===== config.mk =====
export PLATFORM = ihp-sg13g2
export DESIGN_NAME = hs_grant_responder
export DESIGN_NICKNAME = d
export VERILOG_FILES = /design/src/rtl/hs_grant_responder.sv
export SDC_FILE = /design/constraint.sdc
export NUM_CORES = 1
export LEC_CHECK = 0
export BUFFER_PORTS_ARGS = -buffer_cell sg13g2_buf_2
export CELL_PAD_IN_SITES_DETAIL_PLACEMENT = 1
export CELL_PAD_IN_SITES_GLOBAL_PLACEMENT = 2
export CORE_AREA = 30 30 93 96
export CTS_BUF_LIST = sg13g2_buf_2 sg13g2_buf_4 sg13g2_buf_8
export DETAILED_ROUTE_END_ITERATION = 8
export DIE_AREA = 0 0 123 126
export PLACE_DENSITY = 0.95
export SLEW_MARGIN = 20
export SYNTH_ARGS = -nofsm -noshare
export SYNTH_HDL_FRONTEND = slang
export SYNTH_SLANG_ARGS = --single-unit

===== constraint.sdc =====
create_clock -name clk -period 2.4 [get_ports clk]
set_input_delay 0.36 -clock clk [delete_from_list [all_inputs] [get_ports clk]]
set_output_delay 0.36 -clock clk [all_outputs]
set_load 0.01 [all_outputs]

===== src/rtl/hs_grant_responder.sv =====
// Responder side of the level request/grant handshake: grants after GNT_DLY cycles,
// counts xfer beats while granted, and pulses done with the beat count. Optional HS_TIMEOUT_EN.
module hs_grant_responder #(
  parameter int GNT_DLY  = 3,
  parameter int CW       = 4,
  parameter int HOLD_MAX = 8
) (
  input  logic          clk,
  input  logic          rst_n,
  input  logic          req,
  input  logic          xfer,
  output logic          gnt,
  output logic          busy,
  output logic          done,
  output logic [CW-1:0] beats,
  output logic          err
);

  typedef enum logic [2:0] {
    IDLE  = 3'd0,
    WAIT  = 3'd1,
    GRANT = 3'd2,
    DONE  = 3'd3
`ifdef HS_TIMEOUT_EN
    , ERR = 3'd4
`endif
  } state_t;

  localparam logic [CW-1:0] BEAT_MAX = {CW{1'b1}};

  if (GNT_DLY < 1 || GNT_DLY > 15 || HOLD_MAX < 1 || HOLD_MAX > 255) begin : g_bad_param
    $error("hs_grant_responder: parameter out of range");
  end

  state_t        state_q, state_d;
  logic [3:0]    dly_q, dly_d;
  logic [CW-1:0] beat_q, beat_d, beat_nxt;
  logic [CW-1:0] beats_q, beats_d;
  logic          gnt_q, gnt_d, busy_q, busy_d, done_q, done_d, err_q, err_d;
`ifdef HS_TIMEOUT_EN
  logic [7:0]    idle_q, idle_d;
`endif

  // Saturating count including the beat sampled on this edge.
  assign beat_nxt = (xfer && beat_q != BEAT_MAX) ? beat_q + 1'b1 : beat_q;

  always_comb begin
    state_d = state_q;
    dly_d   = dly_q;
    beat_d  = beat_q;
    beats_d = beats_q;
    gnt_d   = 1'b0;
    busy_d  = 1'b0;
    done_d  = 1'b0;
    err_d   = 1'b0;
`ifdef HS_TIMEOUT_EN
    idle_d  = idle_q;
`endif
    case (state_q)
      IDLE: begin
        if (req) begin
          state_d = WAIT;
          busy_d  = 1'b1;
          dly_d   = 4'(GNT_DLY - 1);
          beat_d  = '0;
        end
      end
      WAIT: begin
        busy_d = 1'b1;
        if (!req) begin
          state_d = IDLE;
          busy_d  = 1'b0;
        end else if (dly_q == 4'd0) begin
          state_d = GRANT;
          gnt_d   = 1'b1;
`ifdef HS_TIMEOUT_EN
          idle_d  = '0;
`endif
        end else begin
          dly_d = dly_q - 4'd1;
        end
      end
      GRANT: begin
        gnt_d  = 1'b1;
        busy_d = 1'b1;
        beat_d = beat_nxt;
        if (!req) begin
          state_d = DONE;
          gnt_d   = 1'b0;
          busy_d  = 1'b0;
          done_d  = 1'b1;
          beats_d = beat_nxt;
        end
`ifdef HS_TIMEOUT_EN
        // A request dropping on the timeout edge still completes normally.
        else if (xfer) begin
          idle_d = '0;
        end else if (idle_q + 8'd1 == 8'(HOLD_MAX)) begin
          state_d = ERR;
          gnt_d   = 1'b0;
          busy_d  = 1'b0;
          err_d   = 1'b1;
        end else begin
          idle_d = idle_q + 8'd1;
        end
`endif
      end
      DONE: begin
        state_d = IDLE;
      end
`ifdef HS_TIMEOUT_EN
      ERR: begin
        err_d = 1'b1;
        if (!req) begin
          state_d = IDLE;
          err_d   = 1'b0;
        end
      end
`endif
      default: state_d = IDLE;
    endcase
  end

  always_ff @(posedge clk) begin
    if (!rst_n) begin
      state_q <= IDLE;
      dly_q   <= '0;
      beat_q  <= '0;
      beats_q <= '0;
      gnt_q   <= 1'b0;
      busy_q  <= 1'b0;
      done_q  <= 1'b0;
      err_q   <= 1'b0;
`ifdef HS_TIMEOUT_EN
      idle_q  <= '0;
`endif
    end else begin
      state_q <= state_d;
      dly_q   <= dly_d;
      beat_q  <= beat_d;
      beats_q <= beats_d;
      gnt_q   <= gnt_d;
      busy_q  <= busy_d;
      done_q  <= done_d;
      err_q   <= err_d;
`ifdef HS_TIMEOUT_EN
      idle_q  <= idle_d;
`endif
    end
  end

  assign gnt   = gnt_q;
  assign busy  = busy_q;
  assign done  = done_q;
  assign beats = beats_q;
  assign err   = err_q;

endmodule


==> results.toml, run 1 <==
[job]
maxCapViolCount = 0

[floorplanning]
rows = 17
pin_count = 12
fp.dieH_um = 126
initial_core_util = 0.399
nWellTaps = 0
die_area_mm2 = 0.0155
dieWidth_um = 123
coreArea_mm2 = 0.00401

[sta]
fanout_violations = 0
tns_ns = 0
finalClockSkew_ns = 0.0100
period_share = 0.431
slew_headroom = 0.921
hold_viol_final = 0
grt_setup_unrepaired = "false"
drv_slew = 0
fin_crit_ns = 1.03
setup_viol = 0
tightest_slew_ns = 0.198
fmax_ghz = 0.967

[route]
wl_per_cell_um = 22.4
viasPerCell = 5.48
vias = 702
dr.pass1.iters = 3
drcViolationCount = 0
drtAntennaViolNets = 0
first_iter_violations = 54
drt-total-wl_um = 2860

[yosys]
synth-main-ff-cell = "dfrbpq_1"
synth-simple-area-share = 0.222
syn_area_per_cell_um2 = 16.8
synth_most_common_cell = "dfrbpq_1"
synth_top_area_frac = 0.520
yosys-top-cells-count = "dfrbpq_1 (17), a21oi_1 (13), nor2_1 (8)"
synth_comb_area_leader = "simple AND/OR/NAND/NOR gates"
syn_area_mm2 = 0.00160
synth_cell_types = 27
yosys_register_bits = 17
yosysWarnings = 1
synth_area_leaders = "dfrbpq_1 (52%), a21oi_1 (7.4%), o21ai_1 (4.0%)"
synthCells = 95
synthMuxAreaShare = 0.0113
yosysSeqAreaShare = 0.520
synthXorXnorAreaFrac = 0
synth_compound_area_frac = 0.172
yosysTopAreaCell = "dfrbpq_1"

[clocking]
hold_buffers = 0
htreeDepth = 2
post_cts_resized = 0
root_buffer = "buf_2"
clkTransAtPathRegs_ns = 0.06
cts_buffer_depth = 2
numCtsBuffers = 5
cts_sinks = 17
clock_latency_ns = 0.19
cts_tree = "built"
cts_setup_buffers = 0

[finish]
final_layout_size_suffix_gt1_frac = 0.156
fin_cells = 128
final_nets = 131
area_growth_pct = 13.8
antennaDiodeCount = 0

[global_route]
antenna_found_initial = 0
grt_usage = 0.0269
grt_pass1_vias = 742
grt_pass1_wl_um = 4600
globalRouteOverflowTotal = 0
grt_max_degree = 9

[placed_design]
globalplace.congestion = 0.475
dp.cells = 120
numPortBuffers = 10
hpwl_um = 2270

[setup_path]
worstSetupPathType = "flip-flop to flip-flop"
arrival_ns = 1.10
cp-end-kind = "flip-flop"
crit_fanout = 7
start_kind = "flip-flop"
cp.required_ns = 2.47

[power]
finalPower_w = 0.000541
vdd_ir_drop_max_v = 0.000881
power_leakage_nw = 129
cellPowerDensity_mw_per_mm2 = 297

[status]
status = "finished clean"

[worst_hold_path]
hold_class = "flip-flop to flip-flop"
==> area by class of cell <==
class	instances	area, µm²
Clock inverter	3	16.3
Multi-Input combinational cell	66	650
Timing Repair Buffer	14	120
Clock buffer	5	45.4
Tie cell	18	131
Fill cell	292	2190
Inverter	5	27.2
Sequential cell	17	833
==> placed cells by master, fill, tap and decap left out <==
cell | Yosys | layout
or3_1 | 1 | 1
o21ai_1 | 7 | 7
dfrbpq_1 | 17 | 17
nor2_2 | 1 | 1
a21o_1 | 2 | 2
nand2b_1 | 5 | 5
a221oi_1 | 1 | 1
a22oi_1 | 5 | 5
nand2b_2 | 2 | 2
nor3_1 | 3 | 3
nor3_2 | 1 | 1
tiehi | 1 | 17
nor2b_1 | 2 | 2
nor2_1 | 8 | 8
nor2b_2 | 1 | 1
tielo | 1 | 1
a21oi_1 | 13 | 13
buf_1 | 2 | 4
nand3b_1 | 3 | 3
buf_2 | 0 | 15
nand2_1 | 4 | 4
nand3_1 | 3 | 3
mux2_1 | 1 | 1
inv_1 | 5 | 8
nand4_1 | 2 | 2
or2_1 | 1 | 1
==> worst paths after layout <==
path                           endpoint                    start  depth (start not counted)  slack [ns]
setup / recovery  beats[0]$_SDFFE_PN0P_  state_q[1]$_SDFFE_PN0P_                          5        1.37
hold / removal    beats[2]$_SDFFE_PN0P_    beats[2]$_SDFFE_PN0P_                          2        0.31
setup reg to reg  beats[0]$_SDFFE_PN0P_  state_q[1]$_SDFFE_PN0P_                          5        1.37
hold reg to reg   beats[2]$_SDFFE_PN0P_    beats[2]$_SDFFE_PN0P_                          2        0.31
==> per-layer routing <==
layer / up-vias / routed length, µm / GRT usage
Metal5: - / 0 / 0
Metal4: 0 / 52 / 0
Metal3: 7 / 1150 / 0.0394
Metal2: 307 / 1660 / 0.0723
Metal1: 388 / - / -
==> through the flow <==
| stage | instance area, µm² | util | worst slack (ns) | hold WS, ns |
|---|---|---|---|---|
| floorplan | 1720 | - | 1.52 | 0.274 |
| global placement | 1760 | 0.439 | 1.32 | 0.288 |
| detailed placement | 1760 | 0.439 | 1.23 | 0.297 |
| CTS | 1820 | 0.454 | 1.36 | 0.311 |
| global route | 1820 | 0.454 | 1.27 | 0.333 |
| finish | 1820 | 0.454 | 1.37 | 0.306 |
==> critical path: stages (launching register included) <==
cell	delay, ns
dfrbpq_1	0.22
buf_1	0.17
nor2b_2	0.17
nand2b_1	0.17
a21oi_1	0.11
a21oi_1	0.08
==> logic make-up after synthesis <==
family	count (synthesis)
and+or+nand+nor	37
AOI/OAI and AO/OA	28
DFF	17
buffers and inverters	10
other	2
muxes	1
==> power breakdown <==
part           internal [W]  switching, W
clock             0.0000452     0.0000665
sequential         0.000389    0.00000392
combinational     0.0000136     0.0000230
==> state kept, by name (all words and copies together) (netlist names) <==
signal and flops:
dly_q 4, gnt 1, state_q 2, beats 4, busy 1, beat_q 4
done 1
(Power assumes the default switching activity.)
==> run 2: changes to the inputs <==
Settings changed: CORE_AREA 30 30 93 96 to not set, CORE_MARGIN set to 30, CORE_UTILIZATION set to 39, DIE_AREA 0 0 123 126 to not set, PLACE_DENSITY 0.95 to 0.93.
Clock period 2.4 ns to 1.05 ns, I/O delays scaled along.
==> run 2 against run 1 <==
Via count up 1.0%; sequential share of layout area about the same; sequential cell count unchanged; core utilization rose by 2.2 points; register-to-register slack got worse by 1.2 ns; maximum frequency grew 15%; clock skew fell by 0.00073 ns; global-route usage rose by 0.12 points.
==> results.toml, run 2 (synthesized netlist as in run 1, its figures left out) <==
[clocking]
cts_buffer_depth = 2
root_buffer = "buf_2"
hold_buffers = 0
clkTransAtPathRegs_ns = 0.06
numCtsBuffers = 5
cts_sinks = 17
htreeDepth = 2
clock_latency_ns = 0.19
cts_setup_buffers = 0
cts_tree = "built"
post_cts_resized = 0

[route]
viasPerCell = 5.54
dr.pass1.iters = 4
drcViolationCount = 0
first_iter_violations = 55
vias = 709
drt-total-wl_um = 2920
wl_per_cell_um = 22.8
drtAntennaViolNets = 0

[floorplanning]
pin_count = 12
fp.dieH_um = 124
rows = 16
dieWidth_um = 124
coreArea_mm2 = 0.00383
die_area_mm2 = 0.0154
initial_core_util = 0.418
nWellTaps = 0

[setup_path]
setup.worst_path.start = "state_q[1]$_SDFFE_PN0P_"
r2r_setup_slack_ns = 0.15
cp_cell_sequence = "buf_2 > nand2b_1 > nor3_1 > a21o_1 > a221oi_1"
r2r_end = "dly_q[1]$_SDFFE_PN0P_"
ff2ff_path_depth = 5
slowest_delay_ns = 0.23
crit_end = "dly_q[1]$_SDFFE_PN0P_"
crit_path_top_delay_cell = "dfrbpq_1"
cp.required_ns = 1.10
r2r-start = "state_q[1]$_SDFFE_PN0P_"
crit_fanout = 6
worstSetupPathType = "flip-flop to flip-flop"
arrival_ns = 0.95
start_kind = "flip-flop"
cp-end-kind = "flip-flop"

[placed_design]
numPortBuffers = 10
dp.cells = 120
hpwl_um = 2290
globalplace.congestion = 0.481

[finish]
final_util = 0.476
multi_input_area_um2 = 650
fill_cells = 278
final_layout_size_suffix_gt1_frac = 0.164
area_growth_pct = 13.9
final_cell_mix = "dfrbpq_1 (17), tiehi (17), buf_2 (16)"
antennaDiodeCount = 0
fin_cells = 128
seqCellArea_um2 = 833
final_nets = 131

[sta]
tightest_slew_ns = 0.184
hold_viol_final = 0
setup_viol = 0
tns_ns = 0
grt_setup_unrepaired = "false"
slew_headroom = 0.927
fmax_ghz = 1.11
drv_slew = 0
period_share = 0.855
fin_crit_ns = 0.898
finalClockSkew_ns = 0.00932
fanout_violations = 0

[global_route]
grt_usage = 0.0281
grt_pass1_vias = 752
grt_max_degree = 9
globalRouteOverflowTotal = 0
antenna_found_initial = 0
grt_pass1_wl_um = 4640

[worst_hold_path]
hold_class = "primary input to flip-flop"
hold_depth = 3

[power]
vdd_ir_drop_max_v = 0.00345
swShare = 0.174
cellPowerDensity_mw_per_mm2 = 679
pwr-share-comb = 0.067
power_leakage_nw = 119
power.share.sequential = 0.725
power.switching_w = 0.000215
clock_power_share = 0.208
internal_power_w = 0.00102

[job]
maxCapViolCount = 0

[status]
status = "finished clean"
run 2: power by group through the flow:
stage / registers (W) / logic (W) / clock network [W]
floorplan: 0.000910 / 0.0000673 / 0
global placement: 0.000913 / 0.0000802 / 0
detailed placement: 0.000913 / 0.0000819 / 0
CTS: 0.000898 / 0.0000824 / 0.000267
global route: 0.000897 / 0.0000931 / 0.000299
finish: 0.000898 / 0.0000830 / 0.000258
run 2: area by class of cell:
cell class | count | share of cell area
tie cells | 18 | 0.0716
multi-input cells | 66 | 0.356
repair buffers | 14 | 0.0667
clock buffers | 5 | 0.0249
flip-flops and latches | 17 | 0.457
clock inverters | 3 | 0.00896
inverters | 5 | 0.0149
run 2: worst min path at each step:
stage,end,from
global placement,dly_q[3]$_SDFFE_PN0P_,dly_q[3]$_SDFFE_PN0P_
detailed placement,beats[2]$_SDFFE_PN0P_,beats[2]$_SDFFE_PN0P_
floorplan,beat_q[0]$_SDFFE_PN0P_,rst_n
global route,beat_q[0]$_SDFFE_PN0P_,rst_n
CTS,beats[3]$_SDFFE_PN0P_,rst_n
finish,beats[3]$_SDFFE_PN0P_,rst_n
run 2: metal layers:
metal | track usage | routed length (µm) | part of all wire
Metal5 | 0 | 0 | 0
Metal2 | 0.0752 | 1630 | 0.56
Metal4 | 0 | 90 | 0.031
Metal3 | 0.0411 | 1200 | 0.41
run 2: critical path, delay by kind of cell (launching register included):
| kind | cells | cell delay (ns) |
|---|---|---|
| and+or+nand+nor | 2 | 0.17 |
| AOI/OAI and AO/OA | 2 | 0.23 |
| buffers and inverters | 1 | 0.13 |
| DFF | 1 | 0.23 |
run 2: metrics by stage:
step                      total power (W)  worst slack, ns  cell area [µm²]  hold WS [ns]
final                             0.00124            0.152             1820         0.175
after global placement           0.000993            0.197             1760         0.291
after CTS                         0.00125            0.140             1820         0.168
after global routing              0.00129           0.0767             1820         0.163
after detailed placement         0.000995            0.168             1760         0.301
after floorplan                  0.000977            0.273             1720         0.243
==> run 3: changes to the inputs <==
Settings changed: CORE_UTILIZATION 39 to 25, PLACE_DENSITY 0.93 to 0.67.
==> run 3 against run 2 <==
Core utilization fell by 18 points; die area is 27% higher; clock power increased by 32%; final area increased by 1.4%; maximum frequency down 0.90%; sequential power rose by 0.6%.
==> results.toml, run 3 (synthesized netlist as in run 1, its figures left out) <==
[clocking]
hold_buffers = 0
clkTransAtPathRegs_ns = 0.04
root_buffer = "buf_4"
numCtsBuffers = 5
clock_latency_ns = 0.19
htreeDepth = 2
cts_buffer_depth = 2
cts_sinks = 17
cts_setup_buffers = 0
post_cts_resized = 0
cts_tree = "built"

[sta]
period_share = 0.863
hold_viol_final = 0
setup_slack_ns = 0.144
finalClockSkew_ns = 0.00174
slew_headroom = 0.925
fin_crit_ns = 0.906
tightest_slew_ns = 0.188
drv_slew = 0
tns_ns = 0
fanout_violations = 0
fmax_ghz = 1.10
grt_setup_unrepaired = "false"
setup_viol = 0

[setup_path]
cp-end-kind = "flip-flop"
crit_fanout = 6
crit_buf_inv = 1
r2r_end = "beats[2]$_SDFFE_PN0P_"
start_kind = "flip-flop"
r2r-start = "state_q[1]$_SDFFE_PN0P_"
worstSetupPathType = "flip-flop to flip-flop"
crit_family = "simple AND/OR/NAND/NOR gates"
ff2ff_path_depth = 5
cp.required_ns = 1.11
cp_cell_sequence = "buf_1 > nand2b_2 > nor2_2 > nand2_1 > a21oi_1"
slowest_delay_ns = 0.21
r2r_setup_slack_ns = 0.14
crit_path_top_delay_cell = "dfrbpq_1"
arrival_ns = 0.97

[global_route]
grt_max_degree = 9
grt_usage = 0.0227
globalRouteOverflowTotal = 0
grt_pass1_wl_um = 4750
antenna_found_initial = 0
grt_pass1_vias = 765

[placed_design]
hpwl_um = 2250
numPortBuffers = 10
dp_slack_ns = 0.148
globalplace.congestion = 0.484

[floorplanning]
coreArea_mm2 = 0.00633
dieWidth_um = 140
nWellTaps = 0
pin_count = 12
rows = 21
fp.dieH_um = 140
initial_core_util = 0.253
die_area_mm2 = 0.0196

[route]
wl_per_cell_um = 23.0
drcViolationCount = 0
viasPerCell = 5.54
first_iter_violations = 14
drt-total-wl_um = 2940
vias = 709
drtAntennaViolNets = 0
dr.pass1.iters = 4

[finish]
multi_input_area_um2 = 650
seqCellArea_um2 = 833
area_growth_pct = 15.5
final_cell_mix = "dfrbpq_1 (17), tiehi (17), a21oi_1 (13)"
final_nets = 131
fill_cells = 488
final_layout_size_suffix_gt1_frac = 0.156
antennaDiodeCount = 0

[status]
status = "finished clean"

[power]
clock_power_share = 0.256
pwr-share-comb = 0.062
power.share.sequential = 0.682
swShare = 0.163
cellPowerDensity_mw_per_mm2 = 716
power.switching_w = 0.000216
power_leakage_nw = 270
internal_power_w = 0.00111
vdd_ir_drop_max_v = 0.00243

[worst_hold_path]
hold_path.startpoint = "rst_n"
hold_path_end = "beats[3]$_SDFFE_PN0P_"
hold_depth = 3
hold_class = "primary input to flip-flop"

[job]
maxCapViolCount = 0
[run 3: layout make-up]
class,count,share of cell area
Sequential cell,17,0.450
Clock buffer,5,0.0393
Tie cell,18,0.0707
Inverter,5,0.0147
Timing Repair Buffer,14,0.0648
Clock inverter,3,0.00883
Multi-Input combinational cell,66,0.351
[run 3: per-layer routing]
metal	wire, µm	GRT usage	vias to the layer above
Metal5	0	0	-
Metal3	1330	0.0379	10
Metal4	86	0	0
Metal2	1520	0.0547	309
Metal1	-	-	390
[run 3: power by group through the flow]
stage / logic [W] / clock network [W] / registers, W
2_1_floorplan: 0.0000673 / 0 / 0.000910
3_3_place_gp: 0.0000820 / 0 / 0.000913
3_5_place_dp: 0.0000816 / 0 / 0.000913
4_1_cts: 0.0000823 / 0.000362 / 0.000903
5_1_grt: 0.0000938 / 0.000386 / 0.000903
6_report: 0.0000819 / 0.000340 / 0.000903
[run 3: stage by stage]
step                hold slack (ns)  utilization  total power (W)  instances  cell area, µm²
floorplan                     0.243            -         0.000977        111            1720
global placement              0.292        0.278         0.000995        120            1760
detailed placement            0.299        0.278         0.000995        120            1760
CTS                           0.182        0.292          0.00135        128            1850
global route                  0.205        0.292          0.00138        128            1850
finish                        0.190        0.292          0.00132        128            1850
[run 3: tightest hold or removal path, stage by stage]
cell and delay [ns]:
buf_2 0.10, o21ai_1 0.05, a21oi_1 0.03
[run 3: worst max path at each step]
stage | startpoint | endpoint | slack [ns] | cells after the start
floorplan | dly_q[0]$_SDFFE_PN0P_ | dly_q[1]$_SDFFE_PN0P_ | 0.27 | 4
global placement | state_q[1]$_SDFFE_PN0P_ | beats[2]$_SDFFE_PN0P_ | 0.16 | 5
CTS | state_q[1]$_SDFFE_PN0P_ | beats[2]$_SDFFE_PN0P_ | 0.13 | 5
global route | state_q[1]$_SDFFE_PN0P_ | beats[0]$_SDFFE_PN0P_ | 0.04 | 5
detailed placement | state_q[1]$_SDFFE_PN0P_ | beats[2]$_SDFFE_PN0P_ | 0.15 | 5
finish | state_q[1]$_SDFFE_PN0P_ | beats[2]$_SDFFE_PN0P_ | 0.14 | 5
